The PDK used here is ASAP7 with modified .lib files: the timing, capacitance and power values were changed, while the .lef, .gds and wire RC files are unchanged. All results below are for the modified .lib, and differ from what the original PDK gives.

`config.mk`:
```
export PLATFORM = asap7
export DESIGN_NAME = alu_issue
export DESIGN_NICKNAME = d
export VERILOG_FILES = /design/src/rtl/rv_pkg.sv /design/src/rtl/alu_issue_decode.sv /design/src/rtl/alu_issue.sv
export SDC_FILE = /design/constraint.sdc
export NUM_CORES = 1
export LEC_CHECK = 0
export BUFFER_PORTS_ARGS = -buffer_cell BUFx2_ASAP7_75t_R
export CORE_ASPECT_RATIO = 2
export CORE_UTILIZATION = 42
export CORNER = WC
export DETAILED_ROUTE_END_ITERATION = 8
export GPL_TIMING_DRIVEN = 0
export HOLD_SLACK_MARGIN = 6.0
export RECOVER_POWER = 100
export SYNTH_ARGS = -nofsm -noshare
export SYNTH_HDL_FRONTEND = slang
export SYNTH_SLANG_ARGS = --single-unit
export WC_NLDM_LIB_FILES = /design/modified/asap7sc7p5t_AO_RVT_SS_nldm_211120.lib /design/modified/asap7sc7p5t_INVBUF_RVT_SS_nldm_220122.lib /design/modified/asap7sc7p5t_OA_RVT_SS_nldm_211120.lib /design/modified/asap7sc7p5t_SIMPLE_RVT_SS_nldm_211120.lib /design/modified/asap7sc7p5t_SEQ_RVT_SS_nldm_220123.lib
```
`constraint.sdc`:
```
# times in ps, capacitances in fF
create_clock -name clk -period 550 [get_ports clk]
set_clock_uncertainty 10 [all_clocks]
set_input_delay 0 -clock clk [delete_from_list [all_inputs] [get_ports clk]]
set_output_delay 0 -clock clk [all_outputs]
set_load 3 [all_outputs]
```
`src/rtl/rv_pkg.sv`:
```
// Shared RV32I decode constants and the issue-entry record held by the
// main and skid registers of the ALU issue stage.
package rv_pkg;

    localparam logic [6:0] OPC_OP     = 7'b0110011;
    localparam logic [6:0] OPC_OP_IMM = 7'b0010011;
    localparam logic [6:0] OPC_LUI    = 7'b0110111;
    localparam logic [6:0] OPC_AUIPC  = 7'b0010111;

    localparam logic [2:0] ALU_ADD  = 3'b000;
    localparam logic [2:0] ALU_SLL  = 3'b001;
    localparam logic [2:0] ALU_SLT  = 3'b010;
    localparam logic [2:0] ALU_SLTU = 3'b011;
    localparam logic [2:0] ALU_XOR  = 3'b100;
    localparam logic [2:0] ALU_SRL  = 3'b101;
    localparam logic [2:0] ALU_OR   = 3'b110;
    localparam logic [2:0] ALU_AND  = 3'b111;

    localparam logic [6:0] FUNCT7_BASE = 7'b0000000;
    localparam logic [6:0] FUNCT7_ALT  = 7'b0100000;

    typedef struct packed {
        logic [31:0] in1;
        logic [31:0] in2;
        logic [2:0]  op;
        logic        qual;
        logic [4:0]  rd;
        logic        rd_we;
        logic        illegal;
        logic [31:0] pc;
    } issue_entry_t;

endpackage

```
`src/rtl/alu_issue_decode.sv`:
```
// Combinational decoder for the OP, OP-IMM, LUI and AUIPC classes,
// producing one ALU issue entry per instruction.
module alu_issue_decode
    import rv_pkg::*;
(
    input  logic [31:0]  instr,
    input  logic [31:0]  pc,
    input  logic [31:0]  rs1,
    input  logic [31:0]  rs2,
    output issue_entry_t entry
);

    logic [6:0] opcode;
    logic [2:0] funct3;
    logic [6:0] funct7;
    logic       legal;

    assign opcode = instr[6:0];
    assign funct3 = instr[14:12];
    assign funct7 = instr[31:25];

    always_comb begin
        entry = '0;
        legal = 1'b0;
        case (opcode)
            OPC_OP: begin
                entry.in1 = rs1;
                entry.in2 = rs2;
                entry.op  = funct3;
                entry.qual = instr[30];
                legal = (funct7 == FUNCT7_BASE) ||
                        ((funct7 == FUNCT7_ALT) && ((funct3 == ALU_ADD) || (funct3 == ALU_SRL)));
            end
            OPC_OP_IMM: begin
                entry.in1 = rs1;
                entry.in2 = {{20{instr[31]}}, instr[31:20]};
                entry.op  = funct3;
                // Only the right shift uses bit 30 as a qualifier; ADDI must never subtract
                entry.qual = (funct3 == ALU_SRL) ? instr[30] : 1'b0;
                if (funct3 == ALU_SLL)
                    legal = (funct7 == FUNCT7_BASE);
                else if (funct3 == ALU_SRL)
                    legal = (funct7 == FUNCT7_BASE) || (funct7 == FUNCT7_ALT);
                else
                    legal = 1'b1;
            end
            OPC_LUI: begin
                entry.in2 = {instr[31:12], 12'b0};
                legal = 1'b1;
            end
            OPC_AUIPC: begin
                entry.in1 = pc;
                entry.in2 = {instr[31:12], 12'b0};
                legal = 1'b1;
            end
            default: legal = 1'b0;
        endcase

        if (!legal) begin
            entry.in1  = '0;
            entry.in2  = '0;
            entry.op   = ALU_ADD;
            entry.qual = 1'b0;
        end

        entry.rd      = instr[11:7];
        entry.rd_we   = legal && (instr[11:7] != 5'd0);
        entry.illegal = !legal;
        entry.pc      = pc;
    end

endmodule

```
`src/rtl/alu_issue.sv`:
```
// ALU issue stage: decodes an instruction and holds it in a registered
// output slot backed by one skid entry so in_ready_o is fully registered.
module alu_issue
    import rv_pkg::*;
#(
    parameter int XLEN = 32
) (
    input  logic            clk,
    input  logic            rst_n,
    input  logic            flush_i,
    input  logic            in_valid_i,
    output logic            in_ready_o,
    input  logic [XLEN-1:0] instr_i,
    input  logic [XLEN-1:0] pc_i,
    input  logic [XLEN-1:0] rs1_data_i,
    input  logic [XLEN-1:0] rs2_data_i,
    output logic            out_valid_o,
    input  logic            out_ready_i,
    output logic [XLEN-1:0] alu_in1_o,
    output logic [XLEN-1:0] alu_in2_o,
    output logic [2:0]      alu_op_o,
    output logic            alu_op_qual_o,
    output logic [4:0]      rd_o,
    output logic            rd_we_o,
    output logic            illegal_o,
    output logic [XLEN-1:0] pc_o
);

    issue_entry_t dec_entry;
    issue_entry_t main_q;
    issue_entry_t skid_q;
    logic         main_valid;
    logic         skid_valid;
    logic         in_fire;
    logic         main_free;

    alu_issue_decode u_decode (
        .instr (instr_i),
        .pc    (pc_i),
        .rs1   (rs1_data_i),
        .rs2   (rs2_data_i),
        .entry (dec_entry)
    );

    assign in_ready_o = ~skid_valid;
    assign in_fire    = in_valid_i & in_ready_o;
    assign main_free  = ~main_valid | out_ready_i;

    // A waiting skid entry always refills main before any new input, keeping order
    always_ff @(posedge clk or negedge rst_n) begin
        if (!rst_n) begin
            main_q     <= '0;
            skid_q     <= '0;
            main_valid <= 1'b0;
            skid_valid <= 1'b0;
        end else if (flush_i) begin
            main_valid <= 1'b0;
            skid_valid <= 1'b0;
        end else if (main_free) begin
            if (skid_valid) begin
                main_q     <= skid_q;
                main_valid <= 1'b1;
                skid_valid <= 1'b0;
            end else begin
                main_valid <= in_fire;
                if (in_fire)
                    main_q <= dec_entry;
            end
        end else if (in_fire) begin
            skid_q     <= dec_entry;
            skid_valid <= 1'b1;
        end
    end

    assign out_valid_o   = main_valid;
    assign alu_in1_o     = main_q.in1;
    assign alu_in2_o     = main_q.in2;
    assign alu_op_o      = main_q.op;
    assign alu_op_qual_o = main_q.qual;
    assign rd_o          = main_q.rd;
    assign rd_we_o       = main_q.rd_we;
    assign illegal_o     = main_q.illegal;
    assign pc_o          = main_q.pc;

endmodule

```
`asap7_excerpts/config.mk`:
```
# Some lines of asap7/config.mk
# The design's config.mk overrides what is set with ?=.
export DONT_USE_CELLS          = *x1p*_ASAP7* *xp*_ASAP7*
export DONT_USE_CELLS          += SDF* ICG*
export IO_PLACER_H             ?= M4
export IO_PLACER_V             ?= M5
export PLACE_DENSITY ?= 0.60
export MIN_ROUTING_LAYER       ?= M2
export MIN_CLK_ROUTING_LAYER   ?= M4
export MAX_ROUTING_LAYER       ?= M7
```
`asap7_excerpts/tech.lef`:
```
# Some lines of asap7/lef/asap7_tech_1x_201209.lef
LAYER M1
  TYPE ROUTING ;
  DIRECTION VERTICAL ;
  PITCH 0.036 ;
  WIDTH 0.018 ;
END M1
LAYER M2
  TYPE ROUTING ;
  DIRECTION HORIZONTAL ;
  WIDTH 0.018 ;
  PITCH 0.045 0.036 ;
END M2
LAYER M3
  TYPE ROUTING ;
  DIRECTION VERTICAL ;
  PITCH 0.036 ;
  WIDTH 0.018 ;
END M3
LAYER M4
  TYPE ROUTING ;
  DIRECTION HORIZONTAL ;
  PITCH 0.048 ;
  WIDTH 0.024 ;
END M4
LAYER M5
  TYPE ROUTING ;
  DIRECTION VERTICAL ;
  PITCH 0.048 ;
  WIDTH 0.024 ;
END M5
LAYER M6
  TYPE ROUTING ;
  DIRECTION HORIZONTAL ;
  PITCH 0.064 ;
  WIDTH 0.032 ;
END M6
LAYER M7
  TYPE ROUTING ;
  DIRECTION VERTICAL ;
  PITCH 0.064 ;
  WIDTH 0.032 ;
  TYPE ROUTING ;
  DIRECTION VERTICAL ;
END M7
# Some lines of asap7/lef/asap7sc7p5t_28_R_1x_220121a.lef
SITE asap7sc7p5t
  CLASS CORE ;
  SIZE 0.054 BY 0.270 ;
END asap7sc7p5t
```
`asap7_excerpts/setRC.tcl`:
```
# Some lines of asap7/setRC.tcl
# kohm/um and fF/um, for estimates until the routed wires are extracted.
set_layer_rc -layer M2 -resistance 4.62311E-02 -capacitance 1.84542E-01
set_layer_rc -layer M3 -resistance 3.63251E-02 -capacitance 1.53955E-01
set_layer_rc -layer M4 -resistance 2.03083E-02 -capacitance 1.89434E-01
set_layer_rc -layer M5 -resistance 1.93005E-02 -capacitance 1.71593E-01
set_layer_rc -layer M6 -resistance 1.18619E-02 -capacitance 1.76146E-01
set_layer_rc -layer M7 -resistance 1.25311E-02 -capacitance 1.47030E-01
set_wire_rc -signal -resistance 3.23151E-02 -capacitance 1.73323E-01
set_wire_rc -clock -resistance 5.13971E-02 -capacitance 1.44549E-01
```
`asap7_excerpts/modified/cells.lib`:
```
/* Modified .lib (not the original ASAP7 values) */
/* Excerpt of the modified library that the flow read. Cells: for some kinds of gate, the type with
   the most instances after synthesis (run 1). Some cells of the worst setup path after layout (run
   1) are included. Some of that path's arcs have their delay table, with only the index points near
   the path's slews and loads. The other tables are samples, cut to their first index points. Units
   and nominal conditions, the same in each file, are given once. Everything else is left out. */
/* /design/modified/asap7sc7p5t_AO_RVT_SS_nldm_211120.lib (modified) */
library (asap7sc7p5t_AO_RVT_SS_nldm_211120) {
  delay_model : table_lookup;
  capacitive_load_unit (1,ff);
  leakage_power_unit : "1pW";
  time_unit : "1ps";
  voltage_unit : "1V";
  nom_voltage : 0.63;
  lu_table_template (delay_template_7x7_x1) {
    variable_1 : input_net_transition;
    variable_2 : total_output_net_capacitance;
  }
  power_lut_template (power_template_7x7_x1) {
    variable_1 : input_transition_time;
    variable_2 : total_output_net_capacitance;
  }
  cell (AO21x1_ASAP7_75t_R) {
    area : 0.08748;
    leakage_power () {
      value : 1292.41;
    }
    pin (Y) {
      direction : output;
      function : "(A1 * A2) + (B)";
      timing () {
        related_pin : "A1";
        timing_sense : positive_unate;
        timing_type : combinational;
        cell_rise (delay_template_7x7_x1) {
          index_1 ("5, 10");
          index_2 ("0.72, 1.44");
          values ( \
            "16.4354, 19.9327", \
            "17.2764, 20.7758" \
          );
        }
      }
      internal_power () {
        related_pin : "B";
        when : "(!A1 * !A2)";
        rise_power (power_template_7x7_x1) {
          index_1 ("5, 10, 20");
          index_2 ("0.72, 1.44, 2.88");
          values ( \
            "0.0800904, 0.0827177, 0.0847256", \
            "0.0777704, 0.0804994, 0.0826971", \
            "0.073505, 0.0759196, 0.0786537" \
          );
        }
      }
    }
    pin (A1) {
      direction : input;
      capacitance : 0.504216;
    }
    pin (A2) {
      direction : input;
      capacitance : 0.517687;
    }
    pin (B) {
      direction : input;
      capacitance : 0.518558;
    }
  }
}
/* /design/modified/asap7sc7p5t_INVBUF_RVT_SS_nldm_220122.lib (modified) */
library (asap7sc7p5t_INVBUF_RVT_SS_nldm_211120) {
  lu_table_template (delay_template_7x7_x1) {
    variable_1 : input_net_transition;
    variable_2 : total_output_net_capacitance;
  }
  cell (BUFx2_ASAP7_75t_R) {
    area : 0.0729;
    leakage_power () {
      value : 2300.8;
    }
    pin (Y) {
      direction : output;
      function : "A";
      timing () {
        related_pin : "A";
        timing_sense : positive_unate;
        timing_type : combinational;
        cell_rise (delay_template_7x7_x1) {
          index_1 ("10, 20, 40");
          index_2 ("1.44, 2.88");
          values ( \
            "23.9368, 28.7793", \
            "27.2063, 32.0051", \
            "33.3988, 38.2163" \
          );
        }
      }
    }
    pin (A) {
      direction : input;
      capacitance : 0.562215;
    }
  }
  cell (INVx1_ASAP7_75t_R) {
    area : 0.04374;
    leakage_power () {
      value : 820.303;
    }
    pin (Y) {
      direction : output;
      function : "!A";
      timing () {
        related_pin : "A";
        timing_sense : negative_unate;
        timing_type : combinational;
        cell_rise (delay_template_7x7_x1) {
          index_1 ("80, 160, 320");
          index_2 ("0.72, 1.44");
          values ( \
            "31.8086, 42.8418", \
            "41.6621, 56.9546", \
            "54.1705, 75.212" \
          );
        }
      }
    }
    pin (A) {
      direction : input;
      capacitance : 0.596129;
    }
  }
}
/* /design/modified/asap7sc7p5t_OA_RVT_SS_nldm_211120.lib (modified) */
library (asap7sc7p5t_OA_RVT_SS_nldm_211120) {
  lu_table_template (delay_template_7x7_x1) {
    variable_1 : input_net_transition;
    variable_2 : total_output_net_capacitance;
  }
  cell (OA211x2_ASAP7_75t_R) {
    area : 0.11664;
    leakage_power () {
      value : 2446.74;
    }
    pin (Y) {
      direction : output;
      function : "(A1 * B * C) + (A2 * B * C)";
    }
    pin (A1) {
      direction : input;
      capacitance : 0.561122;
    }
    pin (A2) {
      direction : input;
      capacitance : 0.59694;
    }
    pin (B) {
      direction : input;
      capacitance : 0.452528;
    }
    pin (C) {
      direction : input;
      capacitance : 0.465193;
    }
  }
  cell (OAI21x1_ASAP7_75t_R) {
    area : 0.11664;
    pin (Y) {
      direction : output;
      function : "(!A1 * !A2) + (!B)";
      timing () {
        related_pin : "A1";
        timing_sense : negative_unate;
        timing_type : combinational;
        cell_rise (delay_template_7x7_x1) {
          index_1 ("20, 40");
          index_2 ("0.72, 1.44, 2.88");
          values ( \
            "19.1574, 23.7298, 32.836", \
            "24.3939, 29.8209, 38.829" \
          );
        }
      }
    }
    pin (A1) {
      direction : input;
      capacitance : 1.27502;
    }
    pin (A2) {
      direction : input;
      capacitance : 1.08422;
    }
    pin (B) {
      direction : input;
      capacitance : 1.44777;
    }
  }
}
/* /design/modified/asap7sc7p5t_SIMPLE_RVT_SS_nldm_211120.lib (modified) */
library (asap7sc7p5t_SIMPLE_RVT_SS_nldm_211120) {
  lu_table_template (delay_template_7x7_x1) {
    variable_1 : input_net_transition;
    variable_2 : total_output_net_capacitance;
  }
  power_lut_template (power_template_7x7_x1) {
    variable_1 : input_transition_time;
    variable_2 : total_output_net_capacitance;
  }
  cell (AND2x4_ASAP7_75t_R) {
    area : 0.1458;
    pin (Y) {
      direction : output;
      function : "(A * B)";
      timing () {
        related_pin : "B";
        timing_sense : positive_unate;
        timing_type : combinational;
        cell_rise (delay_template_7x7_x1) {
          index_1 ("20, 40, 80");
          index_2 ("2.88, 5.76");
          values ( \
            "36.4639, 42.9081", \
            "43.5488, 49.9805", \
            "53.6681, 60.2887" \
          );
        }
      }
    }
    pin (A) {
      direction : input;
      capacitance : 1.05762;
    }
    pin (B) {
      direction : input;
      capacitance : 1.01551;
    }
  }
  cell (AND3x1_ASAP7_75t_R) {
    area : 0.08748;
    leakage_power () {
      value : 1085.62;
    }
    pin (Y) {
      direction : output;
      function : "(A * B * C)";
    }
    pin (A) {
      direction : input;
      capacitance : 0.609021;
    }
    pin (B) {
      direction : input;
      capacitance : 0.567358;
    }
    pin (C) {
      direction : input;
      capacitance : 0.566481;
    }
  }
  cell (NAND2x1_ASAP7_75t_R) {
    area : 0.08748;
    leakage_power () {
      value : 1397.26;
    }
    pin (Y) {
      direction : output;
      function : "(!A) + (!B)";
      timing () {
        related_pin : "A";
        timing_sense : negative_unate;
        timing_type : combinational;
        cell_rise (delay_template_7x7_x1) {
          index_1 ("5, 10");
          index_2 ("0.72, 1.44");
          values ( \
            "10.4164, 13.7193", \
            "11.5605, 14.8918" \
          );
        }
      }
    }
    pin (A) {
      direction : input;
      capacitance : 1.08213;
    }
    pin (B) {
      direction : input;
      capacitance : 1.0816;
    }
  }
  cell (NOR2x1_ASAP7_75t_R) {
    area : 0.08748;
    leakage_power () {
      value : 1000.87;
    }
    pin (Y) {
      direction : output;
      function : "(!A * !B)";
      timing () {
        related_pin : "A";
        timing_sense : negative_unate;
        timing_type : combinational;
        cell_rise (delay_template_7x7_x1) {
          index_1 ("5, 10, 20");
          index_2 ("0.72, 1.44");
          values ( \
            "9.90074, 13.2023", \
            "11.0595, 14.3856", \
            "13.0656, 16.4165" \
          );
        }
      }
      internal_power () {
        related_pin : "B";
        rise_power (power_template_7x7_x1) {
          index_1 ("5, 10, 20");
          index_2 ("0.72, 1.44");
          values ( \
            "0.268595, 0.272504", \
            "0.261393, 0.266082", \
            "0.255584, 0.259398" \
          );
        }
      }
    }
    pin (A) {
      direction : input;
      capacitance : 0.864989;
    }
    pin (B) {
      direction : input;
      capacitance : 0.879202;
    }
  }
  cell (OR2x2_ASAP7_75t_R) {
    area : 0.08748;
    leakage_power () {
      value : 1406.14;
    }
    pin (Y) {
      direction : output;
      function : "(A) + (B)";
      timing () {
        related_pin : "A";
        timing_sense : positive_unate;
        timing_type : combinational;
        cell_rise (delay_template_7x7_x1) {
          index_1 ("5, 10");
          index_2 ("1.44, 2.88, 5.76");
          values ( \
            "18.8183, 22.6462, 29.5742", \
            "20.1768, 24.001, 30.9508" \
          );
        }
      }
    }
    pin (A) {
      direction : input;
      capacitance : 0.458843;
    }
    pin (B) {
      direction : input;
      capacitance : 0.472216;
    }
  }
  cell (TIEHIx1_ASAP7_75t_R) {
    area : 0.04374;
    leakage_power () {
      value : 1.38808;
    }
    pin (H) {
      direction : output;
      function : "1";
    }
  }
  cell (XOR2x2_ASAP7_75t_R) {
    area : 0.16038;
    leakage_power () {
      value : 2863.63;
    }
    pin (Y) {
      direction : output;
      function : "(A * !B) + (!A * B)";
      timing () {
        related_pin : "A";
        timing_sense : positive_unate;
        timing_type : combinational;
        when : "!B";
        cell_rise (delay_template_7x7_x1) {
          index_1 ("5, 10");
          index_2 ("1.44, 2.88, 5.76");
          values ( \
            "29.1569, 34.5461, 43.8317", \
            "30.4426, 35.8203, 45.0993" \
          );
        }
      }
    }
    pin (A) {
      direction : input;
      capacitance : 0.957398;
    }
    pin (B) {
      direction : input;
      capacitance : 1.01831;
    }
  }
}
/* /design/modified/asap7sc7p5t_SEQ_RVT_SS_nldm_220123.lib (modified) */
library (asap7sc7p5t_SEQ_RVT_SS_nldm_220123) {
  lu_table_template (delay_template_7x7) {
    variable_1 : input_net_transition;
    variable_2 : total_output_net_capacitance;
  }
  power_lut_template (passive_power_template_7x1) {
    variable_1 : input_transition_time;
  }
  cell (DFFASRHQNx1_ASAP7_75t_R) {
    area : 0.37908;
    leakage_power () {
      value : 3403.73;
    }
    pin (QN) {
      direction : output;
      function : "IQN";
      timing () {
        related_pin : "CLK";
        timing_sense : non_unate;
        timing_type : rising_edge;
        cell_fall (delay_template_7x7) {
          index_1 ("20, 40, 80");
          index_2 ("1.44, 2.88, 5.76");
          values ( \
            "104.753, 120.376, 142.976", \
            "112.347, 127.982, 150.566", \
            "124.505, 140.14, 162.747" \
          );
        }
      }
    }
    pin (CLK) {
      direction : input;
      capacitance : 0.451341;
      internal_power () {
        when : "(!D * !RESETN * !SETN * !QN)";
        rise_power (passive_power_template_7x1) {
          index_1 ("5, 10");
          values ( \
            "0.322647, 0.320258" \
          );
        }
      }
    }
    pin (D) {
      direction : input;
      capacitance : 0.548923;
    }
    pin (RESETN) {
      direction : input;
      capacitance : 0.732186;
    }
    pin (SETN) {
      direction : input;
      capacitance : 1.06747;
    }
    ff (IQN,IQNN) {
      clear : "!SETN";
      clocked_on : "CLK";
      next_state : "!D";
      preset : "!RESETN";
    }
  }
}
```
(results with the modified .lib)
# Use of the excerpt's cells after synthesis (run 1)

Cells by type:

| library cell     | number | area (µm²) |
|---|---|---|
| DFFASRHQNx1      | 216    | 81.881 |
| INVx1            | 173    | 7.567 |
| NOR2x1           | 96     | 8.398 |
| AO21x1           | 87     | 7.611 |
| BUFx2            | 85     | 6.196 |
| NAND2x1          | 65     | 5.686 |
| AND3x1           | 57     | 4.986 |
| OA211x2          | 41     | 4.782 |
| OR2x2            | 21     | 1.837 |
| OAI21x1          | 19     | 2.216 |
| AND2x4           | 2      | 0.292 |
| XOR2x2           | 1      | 0.160 |
| TIEHIx1          | 1      | 0.044 |
| other types (19) | 270    | 37.237 |
| total            | 1134   | 168.895 |

# Cell delays on the worst setup path of the routed design (run 1)

Extracted parasitics: loads include the wires, and delays are computed at the effective capacitance, not at the whole load.

Path kind: register to register
Clock arrival at the launching flip-flop: 102.8 ps

Arcs:

| library cell | arc     | edge in and out | input wire delay (ps) | input transition (ps) | fanout | output load (fF) | arc delay (ps) |
|---|---|---|---|---|---|---|---|
| DFFASRHQNx1  | CLK->QN | rise->fall      | 0.0                   | 22.8                  | 6      | 5.35             | 140.2 |
| INVx1        | A->Y    | fall->rise      | 0.8                   | 95.0                  | 2      | 1.19             | 41.4 |
| OA211x2      | A1->Y   | rise->rise      | 0.1                   | 50.2                  | 1      | 0.70             | 47.0 |
| BUFx3        | A->Y    | rise->rise      | 0.0                   | 17.3                  | 9      | 10.48            | 41.4 |
| AND2x4       | B->Y    | rise->rise      | 1.9                   | 54.0                  | 3      | 3.14             | 47.6 |
| OAI21x1      | B->Y    | rise->fall      | 0.2                   | 24.5                  | 6      | 10.51            | 57.2 |
| BUFx6f       | A->Y    | fall->fall      | 3.8                   | 110.6                 | 10     | 14.49            | 56.6 |
| OAI21x1      | A1->Y   | fall->rise      | 3.9                   | 35.6                  | 1      | 0.61             | 22.4 |
| BUFx2        | A->Y    | rise->rise      | 0.0                   | 25.9                  | 1      | 0.78             | 26.8 |

Arrival: 594.4 ps
Data required time: 611.3 ps
Setup slack: 16.9 ps

(results with the modified .lib)
==> metrics, run 1 <==
clk sink count 216; GR Overflow Total 0; GR peak layer M3; sequential cell area ~82 µm²; Chip Width between 15 and 20 µm; CTS tree done; GP Congestion 0.545; VDD IR-drop max about 2 mV; vias 15365; M4 routed WL between 400 and 500 µm; worst hold path type in2reg; Hold Crit Start instr_i[11]; Ant. Diodes 0; Pre-antenna DRT Iters 4; post-route cell area 246 µm²; largest net degree at the start of global routing 71; fin crit period approximately 530 ps; yosys warns 1; R2R Path End alu_in2_o[9]$_DFFE_PN0P_; Lkg Pwr between 2000 and 3000 nW; Initial Util 0.425; Final Max Tran Viols about 140; RSZ-0062 raised after global routing false; failing checks max-slew violations; nets 2277; final period utilization 0.969; multi-input logic area slightly above 70 µm²; Root Driver BUFx8; PnR Total Power 0.00113 W; clk slew on worst S/H paths 39 ps; Initial DRC Count between 300 and 400; slack of the worst reg-to-reg path between 15 and 20 ps; Synth Register Bits between 200 and 250; CTS Buffer Depth 3; number of global-route vias before repair roughly 14000; Hold-fix buffers, CTS roughly 370; die height 30.4 µm; Fillers about 2100; syn_area_per_cell 0.149 µm²; Global Route M4 Usage 0.0278; Worst Tran Pin Value roughly 500 ps; M2 Use GR 0.248; Worst Reg-to-Reg Cells 8; status finished, violations left; Finished Core Util 0.620; Rows 104; DR vias/cell about 6.5; GRT Total Usage 0.120; Netlist cell types 32; Syn Inst Count ~1100; Cell Area, Synth around 170 µm²; Critical Path AT 594 ps; Worst Hold Endpoint skid_q[38]$_DFFE_PN0P_; worst endpoint required time about 610 ps; Placed Area 203 µm²; M2 WL approximately 1.7 mm; synth top area cells DFFASRHQNx1 (48%), NOR2x1 (5.0%), AO221x2 (4.6%), AO21x1 (4.5%), INVx1 (4.5%); M3 Wirelength approximately 2.8 mm; Final Hold Fails 0; fmax about 1900 MHz; Yosys top cell area share 0.485; critical-path cell list INVx1 > OA211x2 > BUFx3 > AND2x4 > OAI21x1 > BUFx6f > OAI21x1 > BUFx2; Post-Route WL about 5.2 mm; Yosys top cell by area DFFASRHQNx1; CP most frequent cell OAI21x1; Worst setup SP type flip-flop; reg-to-reg startpoint skid_valid$_DFFE_PN0P_; top-level I/O count 242; Area Overhead vs Synth 45.8%; final setup vio count 0; die area between 400 and 500 µm²; # H-tree levels 1; post-synthesis sequential area ratio 0.485; pwr/cell area 4580 nW/µm²; DRT antenna net count 0; fraction of layout cells with a size suffix above 1 0.512; WHS Path Cells 6; CP max-delay cell DFFASRHQNx1; DRC Markers 0; wire length per cell 2.20 µm; Setup CP Type reg2reg; worst-path maximum fanout 10; fin cells between 2000 and 2500; Slew HR -0.524; first-pass GRT wire length about 7.5 mm; crit-path max cell delay 140 ps; Core Box Area about 400 µm²; number of buffers added on ports approximately 240; hpwl dp between 3 and 4 mm; total CTS buffers 12; GR Layer Usage M3 0.279; MaxCap Viol Count 0; Setup Total Neg Slack 0 ps; crit end category flip-flop; post-CTS setup buffer count 0; placed cell count 1801; Clk Latency, worst-skew pair 106 ps
-- cells in the mapped netlist, drive strengths merged --
cell type,number
AOI211,2
AND5,1
AND2,17
OR2,21
OA21,36
TIEHI,1
NOR2,96
AO32,51
XOR2,1
AO21,87
INV,173
OR4,1
AND4,4
OAI22,15
AO221,54
OA211,41
OR3,2
AOI21,38
OA31,1
DFFASRHQN,216
NAND2,65
BUF,101
AND3,58
OR5,1
OAI21,19
AO31,32
-- kinds of logic (layout without fill, tap and decap cells) --
family,after synthesis,count (layout),share of synthesized area
buf+inv,274,1074,0.0920
simple gates,266,266,0.141
flops,216,216,0.485
compound gates,376,376,0.281
other cells,1,216,0.000259
xor+xnor,1,1,0.000950
-- critical path, delay by kind of cell (launching register included) --
family	cells	cell delay [ps]
flip-flops	1	140
AO/OA/AOI/OAI	3	127
AND/OR/NAND/NOR	1	48
buffers and inverters	4	166
-- report_power, final --
part	switching (W)	internal, W	total, W
registers	0.0000389	0.000535	0.000574
clock network	0.000131	0.000130	0.000260
logic	0.000135	0.000157	0.000294
total	0.000304	0.000822	0.00113
-- per-layer routing --
metal | vias up | part of all wire
M2 | 8603 | 0.33
M6 | 0 | 0
M1 | 5687 | -
M3 | 951 | 0.55
M5 | 0 | 0.029
M4 | 124 | 0.087
M7 | - | 0
-- through the flow --
stage          hold slack (ps)  setup slack (ps)
6_report                  2.56              16.9
5_1_grt                   7.02              1.06
4_1_cts                  -67.0              18.2
3_5_place_dp            -0.451              33.1
3_3_place_gp              7.53              -151
2_1_floorplan            -41.1              71.3
-- cells in the final DEF, fill, tap and decap left out, types with 2 or more instances in the layout --
cell type and count:
BUFx2 866, DFFASRHQNx1 216, TIEHIx1 216, INVx1 173, NOR2x1 96, AO21x1 87, NAND2x1 65, AND3x1 57
AO32x1 51, AO221x2 48, OA211x2 41, AOI21x1 38, OA21x2 36, AO31x2 32, OR2x2 21, OAI21x1 19
AND2x2 15, OAI22x1 15, BUFx16f 10, BUFx3 7, AO221x1 6, BUFx6f 6, BUFx8 6, AND4x1 4
AOI211x1 2, AND2x4 2, OR3x1 2, BUFx4 2
-- state kept, by name, indices dropped and copies added, names as in the netlist, 3 cells and up --
signal     count
alu_in1_o     32
rd_o           5
alu_op_o       3
alu_in2_o     32
pc_o          32
skid_q       107
-- worst max-delay path by stage --
| stage | from | end | slack, ps | depth (start not counted) |
|---|---|---|---|---|
| floorplan | skid_valid$_DFFE_PN0P_ | alu_in1_o[28]$_DFFE_PN0P_ | 71 | 7 |
| global placement | rst_n | alu_in1_o[10]$_DFFE_PN0P_ | -151 | 1 |
| detailed placement | skid_valid$_DFFE_PN0P_ | alu_in1_o[26]$_DFFE_PN0P_ | 33 | 7 |
| CTS | skid_valid$_DFFE_PN0P_ | alu_in2_o[9]$_DFFE_PN0P_ | 18 | 8 |
| global route | skid_valid$_DFFE_PN0P_ | alu_in2_o[9]$_DFFE_PN0P_ | 1 | 8 |
| finish | skid_valid$_DFFE_PN0P_ | alu_in2_o[9]$_DFFE_PN0P_ | 17 | 8 |
-- cell type report --
cell class | instances | area share
multi-input cells | 643 | 0.290
inverters | 173 | 0.0307
plain buffers | 101 | 0.0323
repair buffers | 781 | 0.232
well taps | 208 | 0.0246
clock buffers | 17 | 0.0181
flip-flops and latches | 216 | 0.333
clock inverters | 2 | 0.00160
tie cells | 216 | 0.0384
No activity file was read; power rests on OpenSTA's default activity.
==> inputs of run 2 (changes only) <==
--- a/config.mk
+++ b/config.mk
@@ -6,12 +6,15 @@
 export NUM_CORES = 1
 export LEC_CHECK = 0
 export BUFFER_PORTS_ARGS = -buffer_cell BUFx2_ASAP7_75t_R
+export CELL_PAD_IN_SITES_DETAIL_PLACEMENT = 1
+export CELL_PAD_IN_SITES_GLOBAL_PLACEMENT = 1
 export CORE_ASPECT_RATIO = 2
 export CORE_UTILIZATION = 42
 export CORNER = WC
 export DETAILED_ROUTE_END_ITERATION = 8
 export GPL_TIMING_DRIVEN = 0
 export HOLD_SLACK_MARGIN = 6.0
+export PLACE_DENSITY_LB_ADDON = 0.1
 export RECOVER_POWER = 100
 export SYNTH_ARGS = -nofsm -noshare
 export SYNTH_HDL_FRONTEND = slang
(results with the modified .lib)
==> metrics, run 2 (same netlist as run 1, synthesis figures left out) <==
status finished, violations left; failing checks max-slew violations; Ant. Diodes 0 (unchanged); Chip Width 16.2 µm (unchanged); nets 2271 (-0.26%); Clk Latency, worst-skew pair 107 ps (about the same); Initial DRC Count 363 (+16%); Lkg Pwr 2770 nW (-0.69%); multi-input logic area 71.4 µm² (unchanged); worst endpoint required time 608 ps (-3 ps); clk sink count 216 (unchanged); Top reg by flops skid_q; CTS Buffer Depth 3 (unchanged); Pre-antenna DRT Iters 4 (unchanged); top-level I/O count 242 (unchanged); sequential cell area 81.9 µm² (unchanged); M3 Wirelength 3.51 mm (+23%); fraction of layout cells with a size suffix above 1 0.510 (-0.00137); GP Congestion 0.569 (+4.5%); Final Hold Fails 0 (unchanged); crit-path max cell delay 120 ps (-20 ps); Root Driver BUFx8; final setup vio count 0 (unchanged); Core Box Area 397 µm² (unchanged); MaxCap Viol Count 0 (unchanged); DR vias/cell 6.82 (+4.7%); die area 491 µm² (unchanged); PnR Total Power 0.00115 W (+1.6%); Initial Util 0.425 (unchanged); Worst Tran Pin Value 489 ps (+1.00 ps); number of global-route vias before repair 14680 (+7.5%); Setup CP Type reg2reg; GRT Total Usage 0.134 (+0.0145); Post-Route WL 6.17 mm (+19%); CP max-delay cell DFFASRHQNx1; total CTS buffers 12 (unchanged); # H-tree levels 1 (unchanged); M4 routed WL 547 µm (+21%); CTS tree done; number of buffers added on ports 241 (unchanged); Slew HR -0.527 (-0.00313); Finished Core Util 0.618 (-0.00143); worst path buffer plus inverter count 3 (-1); most common cell after layout, fill and taps aside BUFx2; Worst setup SP type flip-flop; Rows 104 (unchanged); crit end category flip-flop; DRT antenna net count 0 (unchanged); Final Max Tran Viols 195 (+43%); GR Overflow Total 0 (unchanged); Fillers 3189 (+49%); clk slew on worst S/H paths 25 ps (-14 ps); fmax 1910 MHz (+1.8%); worst hold path type in2reg; final period utilization 0.952 (-0.0173); delay-heaviest family, CP compound AO/OA/AOI/OAI gates; VDD IR-drop max 2.52 mV (+24%); critical-path cell list INVx1 > OA211x2 > BUFx3 > AND2x4 > OA31x2 > BUFx2 > AO221x2; pwr/cell area 4670 nW/µm² (+1.8%); hpwl dp 3.81 mm (+6.3%); first-pass GRT wire length 8.36 mm (+11%); Largest register FFs 107 (unchanged); vias 16041 (+4.4%); Critical Path AT 581 ps (-13 ps); Area Overhead vs Synth 45.4%; die height 30.4 µm (unchanged); RSZ-0062 raised after global routing false; worst-path maximum fanout 10 (unchanged); DRC Markers 0 (unchanged); largest net degree at the start of global routing 67 (-5.6%); M2 WL 1.90 mm (+9.3%); slack of the worst reg-to-reg path 26 ps (+10 ps); wire length per cell 2.62 µm (+19%); post_cts resized 0; fin crit period 524 ps (-9.52 ps); most frequent cells in the layout BUFx2 (865), DFFASRHQNx1 (216), TIEHIx1 (216), INVx1 (173), NOR2x1 (96)
## run 2: path summary, 6_finish.rpt
kind	startpoint	endpoint	cells after the start
min reg2reg	pc_o[5]$_DFFE_PN0P_	pc_o[5]$_DFFE_PN0P_	1
max in group asynchronous	rst_n	skid_q[65]$_DFFE_PN0P_	7
max	skid_valid$_DFFE_PN0P_	alu_in1_o[3]$_DFFE_PN0P_	7
max reg2reg	skid_valid$_DFFE_PN0P_	alu_in1_o[3]$_DFFE_PN0P_	7
min	rs2_data_i[25]	alu_in2_o[25]$_DFFE_PN0P_	6
min in group asynchronous	rst_n	pc_o[22]$_DFFE_PN0P_	6
## run 2: layout make-up
cell class                      count  area share
Clock inverter                      1     0.00131
Timing Repair Buffer              775       0.230
Tap cell                          208      0.0247
Sequential cell                   216       0.333
Clock buffer                       18      0.0192
Inverter                          173      0.0308
Buffer                            101      0.0312
Tie cell                          216      0.0385
Multi-Input combinational cell    643       0.291
## run 2: metal layers
metal	GRT usage	vias up	part of all wire
M7	0	-	0
M2	0.269	9065	0.31
M3	0.321	1137	0.57
M5	0.0239	0	0.035
M4	0.0303	164	0.089
M1	-	5675	-
M6	0	0	0
## run 2: worst register-to-register path: cells and delay by family, from the launching register on
family                 cells  stage delay (ps)
DFF                        1              120
and+or+nand+nor            1               49
AOI/OAI and AO/OA          3              161
buffers and inverters      3              146
## run 2: power by group
part	switching, W	internal [W]
registers	0.0000409	0.000536
logic	0.000142	0.000157
clock network	0.000132	0.000137
## run 2: repair_timing
item	4_1_cts	5_1_grt
setup buffers	0	2
hold buffers	365	164
setup endpoints to repair	0	17
endpoints found under the hold margin	430	83
## run 2: metrics by stage
step	setup TNS (ps)	worst slack [ps]	hold WS [ps]	instance area (µm²)	cells
finish	0	26.4	8.82	246	2351
floorplan	0	71.3	-41.1	178	1349
global route	0	20.0	6.07	246	2351
detailed placement	0	21.9	-7.07	203	1801
global placement	-26588	-150	4.48	202	1798
CTS	0	11.5	-67.2	235	2185
==> inputs of run 3 (changes only) <==
==> constraint.sdc (replaced) <==
# times in ps, capacitances in fF
create_clock -name clk -period 537 [get_ports clk]
set_clock_uncertainty 10 [all_clocks]
set_input_delay 0 -clock clk [delete_from_list [all_inputs] [get_ports clk]]
set_output_delay 0 -clock clk [all_outputs]
set_load 3 [all_outputs]
(results with the modified .lib)
==> metrics, run 3 (same netlist as run 1, synthesis figures left out) <==
status finished, violations left; failing checks max-slew violations; number of buffers added on ports 241 (unchanged); crit end category flip-flop; GP Congestion 0.569 (unchanged); reg-to-reg startpoint skid_valid$_DFFE_PN0P_; Root Driver BUFx8; most frequent cells in the layout BUFx2 (864), DFFASRHQNx1 (216), TIEHIx1 (216), INVx1 (173), NOR2x1 (96); Worst Setup Slack, final 31.9 ps (+5.44 ps); hpwl dp 3.81 mm (unchanged); Worst setup SP type flip-flop; CTS tree done; VDD IR-drop max 2.59 mV (+2.5%); DR vias/cell 6.81 (-0.14%); wire length per cell 2.63 µm (+0.11%); nets 2270 (-0.044%); total CTS buffers 12 (unchanged); final setup vio count 0 (unchanged); Final Hold Fails 0 (unchanged); Hold Crit Start rs2_data_i[25]; MaxCap Viol Count 0 (unchanged); Worst Hold Endpoint alu_in2_o[25]$_DFFE_PN0P_; logic gate share of total power 0.262 (about the same); number of global-route vias before repair 14684 (+0.027%); clk slew on worst S/H paths 25 ps (about the same); CTS Buffer Depth 3 (unchanged); Setup WS pre-CTS 8.87 ps (-13.0 ps); worst-path maximum fanout 10 (unchanged); most common cell after layout, fill and taps aside BUFx2; Clk Latency, worst-skew pair 107 ps (about the same); critical-path cell list INVx1 > OA211x2 > BUFx3 > AND2x4 > OA31x2 > BUFx2 > AO221x2; Initial Util 0.425 (unchanged); Finished Core Util 0.618 (about the same); Initial DRC Count 369 (+1.7%); WHS Path Cells 6 (unchanged); Final Max Tran Viols 195 (unchanged); slack of the worst reg-to-reg path 32 ps (+5 ps); GRT Total Usage 0.134 (about the same); worst path buffer plus inverter count 3 (unchanged); fmax 1980 MHz (+3.7%); # H-tree levels 1 (unchanged); worst hold path type in2reg; worst endpoint required time 599 ps (-9 ps); fin cells 2350 (-0.043%); Setup Total Neg Slack 0 ps (unchanged); Net Switching 0.000322 W (+2.4%); vias 16011 (-0.19%); Ant. Diodes 0 (unchanged); fin crit period 505 ps (-18.4 ps); Setup CP Type reg2reg; R2R Path End alu_in1_o[24]$_DFFE_PN0P_; delay-heaviest family, CP compound AO/OA/AOI/OAI gates; Rows 104 (unchanged); DRT antenna net count 0 (unchanged); Core Box Area 397 µm² (unchanged); DRC Markers 0 (unchanged); part of the power in the clock network 0.234 (about the same); Worst Tran Pin Value 489 ps (-0.180 ps); Sequential Power Share 0.503 (about the same); multi-input logic area 71.4 µm² (unchanged); switching portion of total power 0.274 (about the same); Chip Width 16.2 µm (unchanged); Slew HR -0.527 (+0.000564); clk sink count 216 (unchanged); hold slack 8.89 ps (+0.0691 ps); fraction of layout cells with a size suffix above 1 0.510 (about the same); final period utilization 0.941 (-0.0113); Critical Path AT 567 ps (-14 ps); Lkg Pwr 2760 nW (about the same); first-pass GRT wire length 8.36 mm (about the same); pwr/cell area 4780 nW/µm² (+2.4%); Worst Reg-to-Reg Cells 7 (unchanged); Largest register FFs 107 (unchanged); sequential cell area 81.9 µm² (unchanged); Post-Route WL 6.17 mm (about the same); RSZ-0062 raised after global routing false; crit-path max cell delay 106 ps (-14 ps); Top reg by flops skid_q; die height 30.4 µm (unchanged); placed cell count 1801 (unchanged); post_cts resized 0 (unchanged); GR Overflow Total 0 (unchanged); die area 491 µm² (unchanged); CP max-delay cell DFFASRHQNx1; Cell Int Power 0.000849 W (+2.4%); Fillers 3190 (+0.031%); Area Overhead vs Synth 45.4% (about the same); largest net degree at the start of global routing 67 (unchanged); Pre-antenna DRT Iters 4 (unchanged); top-level I/O count 242 (unchanged)
[run 3: worst register-to-register path: stages, from the launching register on]
cell	delay, ps
DFFASRHQNx1	106
INVx1	35
OA211x2	45
BUFx3	40
AND2x4	50
OA31x2	76
BUFx2	67
AO221x2	42
[run 3: layout make-up]
type	instances	area share
Buffer	101	0.0312
Multi-Input combinational cell	643	0.291
Inverter	173	0.0308
Sequential cell	216	0.333
Tap cell	208	0.0247
Tie cell	216	0.0385
Clock buffer	18	0.0192
Clock inverter	1	0.00131
Timing Repair Buffer	774	0.230
[run 3: how the worst max path moves through the flow]
stage / cells after the start / endpoint / from / slack, ps
floorplan: 7 / alu_in1_o[28]$_DFFE_PN0P_ / skid_valid$_DFFE_PN0P_ / 58
global placement: 1 / skid_q[70]$_DFFE_PN0P_ / rst_n / -163
detailed placement: 7 / alu_in1_o[25]$_DFFE_PN0P_ / skid_valid$_DFFE_PN0P_ / 9
CTS: 8 / skid_q[82]$_DFFE_PN0P_ / out_valid_o$_DFFE_PN0P_ / 43
global route: 8 / skid_q[83]$_DFFE_PN0P_ / out_valid_o$_DFFE_PN0P_ / 26
finish: 7 / alu_in1_o[24]$_DFFE_PN0P_ / skid_valid$_DFFE_PN0P_ / 32
[run 3: repair_timing]
item | 4_1_cts | 5_1_grt
endpoints found under the setup margin | 18 | 0
hold endpoints to repair | 430 | 83
hold buffers | 365 | 164
setup buffers | 1 | 0
[run 3: through the flow]
step | power, W | cell area [µm²]
after floorplan | 0.000759 | 178
after global placement | 0.000825 | 202
after detailed placement | 0.000830 | 203
after CTS | 0.00115 | 235
after global routing | 0.00120 | 246
final | 0.00117 | 246
[run 3: power by group through the flow]
stage          combinational, W  sequential (W)  clock, W
6_report               0.000308        0.000591  0.000275
5_1_grt                0.000321        0.000594  0.000286
4_1_cts                0.000286        0.000589  0.000278
3_5_place_dp           0.000232        0.000598         0
3_3_place_gp           0.000226        0.000599         0
2_1_floorplan          0.000166        0.000592         0
[run 3: per-layer routing]
layer / vias to the layer above / GRT usage / routed length (µm)
M7: - / 0 / 0
M6: 0 / 0 / 0
M5: 0 / 0.0239 / 218
M4: 163 / 0.0303 / 540
M3: 1106 / 0.321 / 3520
M2: 9069 / 0.269 / 1900
M1: 5673 / - / -
